$ cat config.mk
export PLATFORM = ihp-sg13g2
export DESIGN_NAME = rf_nz_scheduler
export DESIGN_NICKNAME = d
export VERILOG_FILES = /design/src/rtl/rf_nz_scheduler.sv
export SDC_FILE = /design/constraint.sdc
export NUM_CORES = 1
export LEC_CHECK = 0
export BUFFER_PORTS_ARGS = -buffer_cell sg13g2_buf_1
export CAP_MARGIN = 10
export CELL_PAD_IN_SITES_DETAIL_PLACEMENT = 0
export CELL_PAD_IN_SITES_GLOBAL_PLACEMENT = 1
export CORE_MARGIN = 20
export CORE_UTILIZATION = 45
export DETAILED_ROUTE_END_ITERATION = 16
export PLACE_DENSITY = 0.8
export SLEW_MARGIN = 20
export SYNTH_ARGS = -nofsm -noshare
export SYNTH_HDL_FRONTEND = slang
export SYNTH_SLANG_ARGS = --single-unit
export TNS_END_PERCENT = 5
$ cat constraint.sdc
create_clock -name clk -period 2.6 [get_ports clk]
set_clock_uncertainty 0.05 [all_clocks]
set_input_delay 0.52 -clock clk [delete_from_list [all_inputs] [get_ports clk]]
set_output_delay 0.52 -clock clk [all_outputs]
set_load 0.1 [all_outputs]
$ cat src/rtl/rf_nz_scheduler.sv
// Zero-skipping read sequencer: walks snapshotted nonzero flags and streams (index, data).
// Optional RF_NZ_SCHEDULER_COUNT_EN adds an nz_count output of accepted handshakes per scan.
module rf_nz_scheduler #(
    parameter int BIT_WIDTH  = 16,
    parameter int REG_DEPTH  = 64,
    parameter int ADDR_WIDTH = 6
) (
    input  logic                  clk,
    input  logic                  rst,
    input  logic                  start,
    input  logic [REG_DEPTH-1:0]  nz_flags,
    output logic                  rf_read_en,
    output logic [ADDR_WIDTH-1:0] rf_read_addr,
    input  logic [BIT_WIDTH-1:0]  rf_read_data,
    output logic                  out_valid,
    input  logic                  out_ready,
    output logic [ADDR_WIDTH-1:0] out_index,
    output logic [BIT_WIDTH-1:0]  out_data,
    output logic                  out_last,
    output logic                  busy,
    output logic                  done
`ifdef RF_NZ_SCHEDULER_COUNT_EN
    ,
    output logic [ADDR_WIDTH:0]   nz_count
`endif
);

    generate
        if (ADDR_WIDTH != $clog2(REG_DEPTH)) begin : g_bad_width
            $error("ADDR_WIDTH must equal clog2(REG_DEPTH)");
        end
    endgenerate

    typedef enum logic [1:0] {
        S_IDLE = 2'd0,
        S_RUN  = 2'd1,
        S_DONE = 2'd2
    } state_e;

    localparam logic [REG_DEPTH-1:0] MASK_ONE = REG_DEPTH'(1);

    state_e                state_q, state_d;
    logic [REG_DEPTH-1:0]  mask_q, mask_d;
    logic [REG_DEPTH-1:0]  mask_rest;
    logic [ADDR_WIDTH-1:0] idx;
    logic                  load;
    logic                  hs;

    logic                  valid_q, valid_d;
    logic [ADDR_WIDTH-1:0] index_q, index_d;
    logic [BIT_WIDTH-1:0]  data_q, data_d;
    logic                  last_q, last_d;

    // Priority search from the top so the lowest set bit wins.
    always_comb begin
        idx = '0;
        for (int i = REG_DEPTH - 1; i >= 0; i--) begin
            if (mask_q[i]) begin
                idx = ADDR_WIDTH'(i);
            end
        end
    end

    // Clearing the lowest set bit equals clearing bit idx.
    assign mask_rest = mask_q & (mask_q - MASK_ONE);

    assign hs   = valid_q & out_ready;
    assign load = (state_q == S_RUN) && (mask_q != '0)
                  && (!valid_q || out_ready);

    assign rf_read_en   = load;
    assign rf_read_addr = load ? idx : '0;

    always_comb begin
        state_d = state_q;
        mask_d  = mask_q;
        unique case (state_q)
            S_IDLE: begin
                if (start) begin
                    if (nz_flags != '0) begin
                        state_d = S_RUN;
                        mask_d  = nz_flags;
                    end else begin
                        state_d = S_DONE;
                    end
                end
            end
            S_RUN: begin
                if (load) begin
                    mask_d = mask_rest;
                end
                if ((mask_q == '0) && (!valid_q || (hs && last_q))) begin
                    state_d = S_DONE;
                end
            end
            S_DONE: begin
                state_d = S_IDLE;
            end
            default: begin
                state_d = S_IDLE;
            end
        endcase
    end

    always_comb begin
        valid_d = valid_q;
        index_d = index_q;
        data_d  = data_q;
        last_d  = last_q;
        if (load) begin
            valid_d = 1'b1;
            index_d = idx;
            data_d  = rf_read_data;
            last_d  = (mask_rest == '0);
        end else if (hs) begin
            valid_d = 1'b0;
        end
    end

    always_ff @(posedge clk or posedge rst) begin
        if (rst) begin
            state_q <= S_IDLE;
            mask_q  <= '0;
            valid_q <= 1'b0;
            index_q <= '0;
            data_q  <= '0;
            last_q  <= 1'b0;
        end else begin
            state_q <= state_d;
            mask_q  <= mask_d;
            valid_q <= valid_d;
            index_q <= index_d;
            data_q  <= data_d;
            last_q  <= last_d;
        end
    end

    assign out_valid = valid_q;
    assign out_index = index_q;
    assign out_data  = data_q;
    assign out_last  = last_q;
    assign busy      = (state_q == S_RUN);
    assign done      = (state_q == S_DONE);

`ifdef RF_NZ_SCHEDULER_COUNT_EN
    localparam logic [ADDR_WIDTH:0] CNT_ONE = (ADDR_WIDTH + 1)'(1);

    logic [ADDR_WIDTH:0] cnt_q, cnt_d;

    always_comb begin
        cnt_d = cnt_q;
        if ((state_q == S_IDLE) && start) begin
            cnt_d = '0;
        end else if (hs) begin
            cnt_d = cnt_q + CNT_ONE;
        end
    end

    always_ff @(posedge clk or posedge rst) begin
        if (rst) begin
            cnt_q <= '0;
        end else begin
            cnt_q <= cnt_d;
        end
    end

    assign nz_count = cnt_q;
`endif

endmodule

Yosys cells after proc, flatten, opt, wreduce, memory -nomap -nowiden

Index checks and enable logic that the tools add are counted.

Bits in registers: 90

Multiplexer cells: 75
Equality and inequality tests: 6
Reductions and logical operators: 16
Add/sub/neg operators: 1
Bitwise operators: 2

Operators by type and width:

| kind                    | number |
|---|---|
| $mux W6                 | 65 |
| $mux W64                | 3 |
| $logic_not A64 Y1       | 2 |
| $pmux W64 S2            | 1 |
| $reduce_bool A64 Y1     | 2 |
| $and A64 B64 Y64        | 1 |
| $sub A64 B1 Y64 const B | 1 |
| $mux W2                 | 3 |
| $logic_and A1 B1 Y1     | 4 |
| $ne A2 B1 Y1 const B    | 2 |
| $ne A2 B2 Y1 const B    | 2 |
| $pmux W2 S2             | 1 |
| $reduce_and A4 Y1       | 1 |
| $reduce_bool A2 Y1      | 2 |
| $eq A2 B1 Y1 const B    | 1 |
| $eq A2 B2 Y1 const B    | 1 |
| $logic_not A2 Y1        | 1 |
| $logic_or A1 B1 Y1      | 2 |
| $mux W1                 | 2 |
| $reduce_and A2 Y1       | 1 |
| $and A1 B1 Y1           | 1 |
| $logic_not A1 Y1        | 1 |

Depth between registers and ports, before layout

Gate-level depths: netlist (run 1).

Word-level depth: 65
Depth in mapped cells: 14
Depth with buffers taken out: 10

Worst setup path before layout (run 1)

Ideal clock, no wire load.

Path kind: input -> output
Start point: input port out_ready
End point: output port rf_read_addr[0]
Setup slack: -0.133 ns
Stages on the path: 5
Data arrival time: 2.163 ns
Path through: nand2b_1 -> nand2_1 -> or2_1 -> buf_4 -> nor4_1

Cells in the longest elaborated chain, start to end: 3

RTL lines:

| what                | line | text |
|---|---|---|
| from (decl)         | 16   | `input logic out_ready,` |
| $logic_or A1 B1 Y1  | 69   | `&& (!valid_q \|\| out_ready);` |
| $logic_and A1 B1 Y1 | 69   |  |
| $mux W6             | 72   | `assign rf_read_addr = load ? idx : '0;` |
| to (decl)           | 13   | `output logic [ADDR_WIDTH-1:0] rf_read_addr,` |

Every way passes these cells.

Worst setup path in the final report (run 1)

Start point: register mask_q[8]
End point: output port rf_read_addr[0]

Cells in the longest elaborated chain, start to end: 10
Elaborated cells between the ends (all ways): 13

RTL lines:

| what                   | line | text |
|---|---|---|
| from (decl)            | 43   | `logic [REG_DEPTH-1:0] mask_q, mask_d;` |
| from (signal assigned) | 130  | `mask_q <= mask_d;` |
| $mux W6 (9 in a row)   | 58   | `if (mask_q[i]) begin` |
| $mux W6 *              | 72   |  |

Mark *: on every way between the ends. The rest lies on a longest branch, timed or not.

==> metrics.md, run 1 <==
| Metric | Value |
|---|---|
| Status | `finished, violations left` |
| Violated checks | `fanout limit` |
| Critical path's slowest cell | `nor4_1` |
| Port bufs | `~120` |
| Metal4 WL | `1770 um` |
| Die area | `38800 um2` |
| HP Class | `reg -> reg` |
| Clk root buf | `buf_8` |
| Relative slew slack | `0.825` |
| Grt total ovfl | `0` |
| Pleak | `between 700 and 800 nW` |
| Htree depth | `4` |
| Die Y-Extent | `197 um` |
| Total number of vias | `around 6400` |
| Max FO, Critical Path | `7` |
| Commonest non-fill, non-tap cell in the layout | `buf_1` |
| DRT antenna net count | `0` |
| Slew of the pin with the lowest slew margin | `~440 ps` |
| DP Wirelength | `approximately 24000 um` |
| Most frequent cells in the layout | `183 x buf_1, 95 x o21ai_1, 93 x inv_1` |
| Largest net degree at the start of global routing | `17` |
| CP arrival | `1900 ps` |
| Worst EP required | `2030 ps` |
| I/O pins | `117` |
| # setup viols final | `0` |
| #FFs+latches synth | `90` |
| Critical path class | `reg -> out` |
| Syn Area/Cell | `approximately 14 um2` |
| # nets final | `1000` |
| Max Buffers Root-to-Sink | `2` |
| Vias in the first global route | `approximately 6300` |
| Seq/Total Area, Yosys | `0.398` |
| Clock Sink Count | `90` |
| Cells after synthesis | `between 700 and 800` |
| GRT Overall Usage | `0.101` |
| Chip width | `197 um` |
| DR vias/cell | `6.99` |
| TritonRoute pass-1 iters | `5` |
| CTS tree | `done` |
| Fraction of layout cells with a size suffix above 1 | `0.0587` |
| Top FF cell, synth | `dfrbpq_1` |
| Post-CTS Hold Fix Bufs | `0` |
| Yosys warning count | `1` |
| Antenna violations before repair | `0` |
| Worst-path clk slew | `around 30 ps` |
| Starting Density | `0.469` |
| Power per cell area | `around 650 nW/um2` |
| Crit end category | `output port` |
| Drt initial violations | `401` |
| Synthesized cell area | `11100 um2` |
| Clock latency at the later pin of the worst-skew pair | `~300 ps` |
| Final setup TNS | `0 ps` |
| Peak VDD IR | `approximately 17 mV` |
| CORE AREA | `23700 um2` |
| Total Wirelength | `just under 30000 um` |
| Cell Chain, Critical Path | `inv_1 -> a21oi_1 -> o21ai_1 -> nor4_1 -> nand3_1 -> nor4_1 -> nor4_2 -> buf_8` |
| Rows | `40` |
| Max_cap viols | `0` |
| CP startpoint kind | `flip-flop` |
| Final hold violations | `0` |
| First-pass GRT wire length | `~45000 um` |
| Max-fanout violation count | `1` |
| # DRC | `0` |
| TritonCTS buffer count | `17` |
| Max frequency | `between 400 and 500 MHz` |
| RD Place Congestion | `0.571` |
| Final period utilization | `0.951` |
| Syn-to-layout area delta | `13.8%` |
| Avg WL per Cell | `about 32 um` |
| TAP cells | `0` |
| Post-synth cell types | `33` |
| Design Power | `8.23 mW` |
| Syn_nets | `between 800 and 900` |
| Inserted Diodes | `0` |
| RSZ-0062 raised after global routing | `false` |
| Fin. max-slew vios | `0` |
| Largest stage delay, worst path | `~320 ps` |
| Metal3 routed WL | `13200 um` |
| Crit path top cell by count | `nor4_1` |
| Final critical-path required period | `approximately 2500 ps` |
| Metal2 wire length | `14600 um` |
worst max-delay path, delay by kind of cell (launching register included):
family / cells / cell delay, ps
simple gates: 4 / 920
flops: 1 / 270
buf+inv: 2 / 220
compound gates: 2 / 190
where the power goes:
group	switching, mW	internal (mW)
Combinational	2.34	1.17
Sequential	0.564	2.79
Clock	0.437	0.928
routing by layer:
metal / global-route usage / part of all wire
Metal5: 0 / 0.0015
Metal3: 0.159 / 0.45
Metal4: 0.00411 / 0.060
Metal2: 0.253 / 0.49
layout make-up:
| class | count | area, um2 |
|---|---|---|
| repair buffers | 199 | 1570 |
| clock buffers | 17 | 749 |
| fillers | 1368 | 11000 |
| multi-input cells | 520 | 5390 |
| inverters | 88 | 481 |
| flip-flops and latches | 90 | 4410 |
| clock inverters | 6 | 32.7 |
per-stage QoR:
step | hold WS [ps] | setup slack [ps] | cell area, um2 | utilization | instances
final | 257 | 127 | 12600 | 0.534 | 920
after global routing | 268 | 1.80 | 12600 | 0.534 | 920
after CTS | 260 | 71.1 | 12600 | 0.533 | 918
after detailed placement | 252 | 266 | 11800 | 0.499 | 893
after global placement | 247 | 323 | 11800 | 0.499 | 893
after floorplan | 249 | 64.4 | 11100 | - | 780
path summary, 6_finish.rpt:
kind	depth (start not counted)	startpoint	end	slack, ps
worst min-delay path	2	out_last$_DFFE_PP0P_	out_last$_DFFE_PP0P_	260
worst min register to register	2	out_last$_DFFE_PP0P_	out_last$_DFFE_PP0P_	260
worst max register to register	9	mask_q[24]$_DFFE_PP0P_	out_last$_DFFE_PP0P_	340
min in group asynchronous	3	rst	out_data[15]$_DFFE_PP0P_	630
max in group asynchronous	4	rst	mask_q[57]$_DFFE_PP0P_	1400
worst max-delay path	8	mask_q[8]$_DFFE_PP0P_	rf_read_addr[0]	130
Yosys cell counts (all sizes together) (4+ instances only):
master,n,area [um2]
nand4,20,218
or4,21,305
nor3,24,232
inv,88,481
a22oi,62,673
and2,6,54.4
nor4,42,588
or2,22,200
o21ai,95,862
dfrbpq,90,4410
a221oi,4,58.1
nor2b,8,72.6
nand2,49,359
nor2,43,316
a21o,32,408
nand2b,12,109
a21oi,41,372
buf,82,838
mux2,16,290
nand3,14,127
kinds of logic after synthesis:
| logic type | after synthesis | synth area share |
|---|---|---|
| compound gates | 234 | 0.214 |
| mux | 16 | 0.0262 |
| simple gates | 270 | 0.243 |
| flops | 90 | 0.398 |
| buf+inv | 170 | 0.119 |
state kept, by name, indices dropped and copies added, names as in the netlist:
name	cells
out_valid	1
state_q	2
mask_q	64
out_index	6
out_last	1
out_data	16
timing repair:
action                                  4_1_cts  5_1_grt
setup buffers                                 2        2
pin swaps                                     2        3
endpoints found under the setup margin        3        3
resized for setup                             2        0
endpoints found under the hold margin         0        0
(Power assumes the default switching activity.)
==> run 2: changes to the inputs <==
CORE_UTILIZATION = 30   (was 45)
PLACE_DENSITY = 0.56   (was 0.8)
==> metrics.md, run 2 (same netlist as run 1, synthesis figures left out) <==
| Metric | Value |
|---|---|
| Status | `finished, violations left` |
| Violated checks | `fanout limit` |
| Crit path top cell by count | `nor4_2` |
| Design Power | `approximately 8.4 mW` |
| Design area | `between 10000 and 15000 um2` |
| Total number of vias | `just over 6000` |
| Most frequent cells in the layout | `185 x buf_1, 95 x o21ai_1, 93 x inv_1` |
| Grt total ovfl | `0` |
| DRT antenna net count | `0` |
| Post-CTS Hold Fix Bufs | `0` |
| RD Place Congestion | `roughly 0.54` |
| Grt Metal2 use | `0.191` |
| HP Class | `reg -> reg` |
| Crit end category | `output port` |
| Inserted Diodes | `0` |
| Area of the multi-input gates | `5430 um2` |
| Fin util | `0.350` |
| Drt initial violations | `244` |
| Relative slew slack | `0.822` |
| Worst hold start | `out_last$_DFFE_PP0P_` |
| Reg-to-reg endpoint | `out_last$_DFFE_PP0P_` |
| Max-fanout violation count | `1` |
| Max_cap viols | `0` |
| Worst r2r src | `mask_q[1]$_DFFE_PP0P_` |
| Critical path class | `reg -> out` |
| Combinational Power Share | `0.432` |
| # setup viols final | `0` |
| Max FO, Critical Path | `7` |
| R2R Setup Slk | `roughly 220 ps` |
| Final WS setup | `155 ps` |
| Switching power share of the total | `0.413` |
| Power per cell area | `around 660 nW/um2` |
| CP arrival | `approximately 1900 ps` |
| Post-placement setup slack | `77.9 ps` |
| Fin. max-slew vios | `0` |
| # nets final | `roughly 1000` |
| Die Y-Extent | `232 um` |
| Port bufs | `116` |
| Sequential Power Share | `0.399` |
| Worst-path clk slew | `around 30 ps` |
| Reg2Reg Depth | `9` |
| Final Hold Slack | `249 ps` |
| Die area | `between 50000 and 60000 um2` |
| Critical path's top delay family | `simple AND/OR/NAND/NOR gates` |
| Metal3 Use GR | `0.138` |
| I/O pins | `117` |
| CP bufs+invs | `3` |
| Largest net degree at the start of global routing | `17` |
| Worst EP required | `a little over 2000 ps` |
| Global route hottest layer | `Metal2` |
| Avg WL per Cell | `approximately 36 um` |
| Commonest non-fill, non-tap cell in the layout | `buf_1` |
| Max frequency | `around 410 MHz` |
| Final critical-path required period | `2450 ps` |
| Clock latency at the later pin of the worst-skew pair | `a little over 300 ps` |
| Largest stage delay, worst path | `260 ps` |
| CORE AREA | `roughly 36000 um2` |
| Chip width | `roughly 230 um` |
| Critical path's slowest cell | `nand4_1` |
| Slew of the pin with the lowest slew margin | `approximately 450 ps` |
| TAP cells | `0` |
| Starting Density | `0.306` |
| Clock share of power | `0.169` |
| Fraction of layout cells with a size suffix above 1 | `0.0650` |
| Int Power | `4.91 mW` |
| GRT Metal4 Usage | `0.000242` |
| DP Area | `about 12000 um2` |
| DP Wirelength | `between 20000 and 30000 um` |
| DR vias/cell | `about 6.7` |
| Most flop-heavy register | `mask_q` |
| CP startpoint kind | `flip-flop` |
| # DRC | `0` |
| TritonCTS buffer count | `17` |
| Clock Sink Count | `90` |
| Final period utilization | `0.940` |
| GRT Overall Usage | `0.0811` |
| TritonRoute pass-1 iters | `4` |
| Clk root buf | `buf_8` |
| Max Buffers Root-to-Sink | `2` |
| Cell Chain, Critical Path | `buf_1 -> nor4_2 -> nand4_1 -> nor4_2 -> or2_2 -> buf_2 -> nor3_1 -> buf_8` |
| Rows | `50` |
| Vias in the first global route | `6626` |
| Syn-to-layout area delta | `14.5%` |
| Final hold violations | `0` |
| Pleak | `between 1500 and 2000 nW` |
| Total Wirelength | `approximately 33000 um` |
| Fillers | `roughly 2500` |
| RSZ-0062 raised after global routing | `true` |
| Hold Path Depth | `2` |
| Peak VDD IR | `roughly 11 mV` |
| First-pass GRT wire length | `roughly 50000 um` |
| P_sw | `3.46 mW` |
| Antenna violations before repair | `0` |
| Reg area | `4410 um2` |
| Htree depth | `4` |
| CTS tree | `done` |
| Worst Hold End | `out_last$_DFFE_PP0P_` |
| Max reg flops | `64` |
run 2: worst register-to-register path, stage delays in order, from the launching register on:
cell and delay [ps]:
dfrbpq_1 250, or4_1 270, nor4_2 270, buf_2 210
nand3_1 240, o21ai_1 190, nand4_1 190, or4_1 250
or4_1 240, o21ai_1 90
run 2: worst max path at each step:
stage / from / end / slack (ps) / depth (start not counted)
final: mask_q[6]$_DFFE_PP0P_ / rf_read_addr[2] / 150 / 8
after floorplan: out_ready / rf_read_addr[2] / 60 / 6
after CTS: mask_q[8]$_DFFE_PP0P_ / rf_read_addr[0] / 20 / 8
after detailed placement: nz_flags[56] / mask_q[61]$_DFFE_PP0P_ / 80 / 9
after global placement: nz_flags[56] / mask_q[28]$_DFFE_PP0P_ / 90 / 9
after global routing: mask_q[6]$_DFFE_PP0P_ / rf_read_addr[2] / -20 / 8
run 2: routing by layer:
metal / share of wire / wire length [um] / up-vias
Metal5: 0 / 0 / -
Metal4: 0.025 / 828 / 0
Metal3: 0.48 / 15700 / 119
Metal2: 0.50 / 16500 / 2968
Metal1: - / - / 3100
run 2: repair_timing:
| item | in CTS | in global routing |
|---|---|---|
| resized for setup | 0 | 7 |
| pin swaps | 1 | 1 |
| hold endpoints to repair | 0 | 0 |
| endpoints found under the setup margin | 3 | 6 |
| setup buffers | 2 | 0 |
run 2: metrics by stage:
| step | TNS, ps | std cells |
|---|---|---|
| detailed placement | 0 | 898 |
| floorplan | 0 | 780 |
| global placement | 0 | 898 |
| CTS | 0 | 923 |
| global route | -42.1 | 923 |
| finish | 0 | 923 |
run 2: layout make-up:
type,instances,area share
Timing Repair Buffer,202,0.126
Clock inverter,6,0.00257
Multi-Input combinational cell,520,0.427
Clock buffer,17,0.0590
Sequential cell,90,0.347
Inverter,88,0.0378
run 2: power groups by stage:
| stage | combinational [mW] | sequential [mW] | clock (mW) |
|---|---|---|---|
| 2_1_floorplan | 2.53 | 3.51 | 0 |
| 3_3_place_gp | 3.61 | 3.35 | 0 |
| 3_5_place_dp | 3.60 | 3.34 | 0 |
| 4_1_cts | 3.61 | 3.33 | 1.44 |
| 5_1_grt | 3.96 | 3.42 | 1.50 |
| 6_report | 3.61 | 3.34 | 1.42 |
==> run 3: changes to the inputs <==
CTS_BUF_LIST = sg13g2_buf_16   (was default)
CTS_CLUSTER_SIZE = 5   (was default)
PLACE_DENSITY = default   (was 0.56)
PLACE_DENSITY_LB_ADDON = 0.1   (was default)
==> metrics.md, run 3 (same netlist as run 1, synthesis figures left out) <==
| Metric | Value |
|---|---|
| Drt initial violations | `between 200 and 300` |
| CORE AREA | `roughly 36000 um2` |
| Critical path class | `reg -> out` |
| Die area | `around 54000 um2` |
| Max frequency | `408 MHz` |
| # DRC | `0` |
| Final period utilization | `0.943` |
| TritonRoute pass-1 iters | `4` |
| Total number of vias | `6228` |
| DR vias/cell | `between 6 and 7` |
| Inserted Diodes | `0` |
| Post-CTS Hold Fix Bufs | `0` |
| Max reg flops | `64` |
| Htree depth | `4` |
| Post-placement setup slack | `-195 ps` |
| DP Area | `between 10000 and 15000 um2` |
| Metal4 WL | `986 um` |
| Chip width | `~230 um` |
| Worst-path clk slew | `around 20 ps` |
| Commonest non-fill, non-tap cell in the layout | `buf_1` |
| Metal3 routed WL | `around 15000 um` |
| # setup viols final | `0` |
| Fin. max-slew vios | `0` |
| DP Wirelength | `between 20000 and 30000 um` |
| Final setup TNS | `0 ps` |
| Final hold violations | `0` |
| Fillers | `2448` |
| DRT antenna net count | `0` |
| Relative slew slack | `0.827` |
| Status | `finished, violations left` |
| RD Place Congestion | `0.535` |
| Max Buffers Root-to-Sink | `2` |
| Final critical-path required period | `between 2000 and 2500 ps` |
| Clk root buf | `buf_16` |
| Clock latency at the later pin of the worst-skew pair | `~220 ps` |
| Fin util | `0.352` |
| Final non-filler cell total | `930` |
| Die Y-Extent | `between 200 and 250 um` |
| CP arrival | `between 1500 and 2000 ps` |
| TAP cells | `0` |
| RSZ-0062 raised after global routing | `false` |
| # nets final | `around 1000` |
| TritonCTS buffer count | `17` |
| Rows | `50` |
| HP Class | `reg -> reg` |
| Slew of the pin with the lowest slew margin | `433 ps` |
| Final WS setup | `~150 ps` |
| Worst EP required | `2030 ps` |
| Peak VDD IR | `just over 7 mV` |
| Metal2 wire length | `approximately 17000 um` |
| GRT Overall Usage | `0.0807` |
| Largest net degree at the start of global routing | `17` |
| Starting Density | `0.306` |
| CP startpoint kind | `flip-flop` |
| Clock Sink Count | `90` |
| Port bufs | `between 100 and 150` |
| First-pass GRT wire length | `roughly 50000 um` |
| Most flop-heavy register | `mask_q` |
| Antenna violations before repair | `0` |
| Final Hold Slack | `roughly 250 ps` |
| CTS tree | `done` |
| Syn-to-layout area delta | `15.1%` |
| I/O pins | `between 100 and 150` |
| Design Power | `8.40 mW` |
| Max FO, Critical Path | `8` |
| Fraction of layout cells with a size suffix above 1 | `0.0634` |
| Design area | `approximately 13000 um2` |
| Violated checks | `fanout limit` |
| Power per cell area | `658 nW/um2` |
| Pleak | `1520 nW` |
| Most frequent cells in the layout | `190 x buf_1, 95 x o21ai_1, 93 x inv_1` |
| Dpl cells | `between 900 and 1000` |
| Total Wirelength | `33100 um` |
| Vias in the first global route | `about 6500` |
| Max_cap viols | `0` |
| Max-fanout violation count | `1` |
| Crit end category | `output port` |
| Avg WL per Cell | `35.6 um` |
| Grt total ovfl | `0` |
[run 3: changes by cell type in the layout (fill, tap and decap cells not counted), sizes merged]
cell,change
buf,+7
[run 3: layout make-up]
| cell class | instances | area [um2] | share of cell area |
|---|---|---|---|
| clock inverter | 6 | 32.7 | 0.00256 |
| multi-input combinational | 520 | 5410 | 0.424 |
| inverter | 88 | 481 | 0.0376 |
| timing repair buffer | 209 | 1670 | 0.131 |
| clock buffer | 17 | 771 | 0.0604 |
| sequential | 90 | 4410 | 0.345 |
[run 3: what timing repair did]
action	in CTS	in global routing
pin swaps	0	3
endpoints found under the setup margin	1	13
gates cloned	0	0
gates resized for setup	1	3
setup buffers	0	3
[run 3: report_power, final]
part           total, mW  switching (mW)  internal (mW)
clock network       1.41           0.463          0.950
logic               3.63            2.41           1.22
registers           3.36           0.561           2.79
total               8.40            3.44           4.96
[run 3: path summary, 6_finish.rpt]
kind                                          startpoint                        to  slack (ps)  cells past startpoint
worst min-delay path            out_index[3]$_DFFE_PP0P_  out_index[3]$_DFFE_PP0P_         250                      1
min in group asynchronous                            rst   out_data[5]$_DFFE_PP0P_         600                      2
worst max-delay path              mask_q[48]$_DFFE_PP0P_           rf_read_addr[2]         150                      7
worst max register to register    mask_q[48]$_DFFE_PP0P_    mask_q[54]$_DFFE_PP0P_         320                     11
worst min register to register  out_index[3]$_DFFE_PP0P_  out_index[3]$_DFFE_PP0P_         250                      1
max in group asynchronous                            rst    mask_q[54]$_DFFE_PP0P_        1290                      4
[run 3: routing by layer]
layer / track usage / part of all wire
Metal2: 0.202 / 0.52
Metal3: 0.129 / 0.45
Metal4: 0.000323 / 0.030
Metal5: 0 / 0
[run 3: critical path, stage by stage (launching register included)]
cell and delay, ps:
dfrbpq_1 270, or4_1 330, or4_1 290, nor4_2 190, or2_2 220, buf_1 120
nor3_1 80, buf_4 160
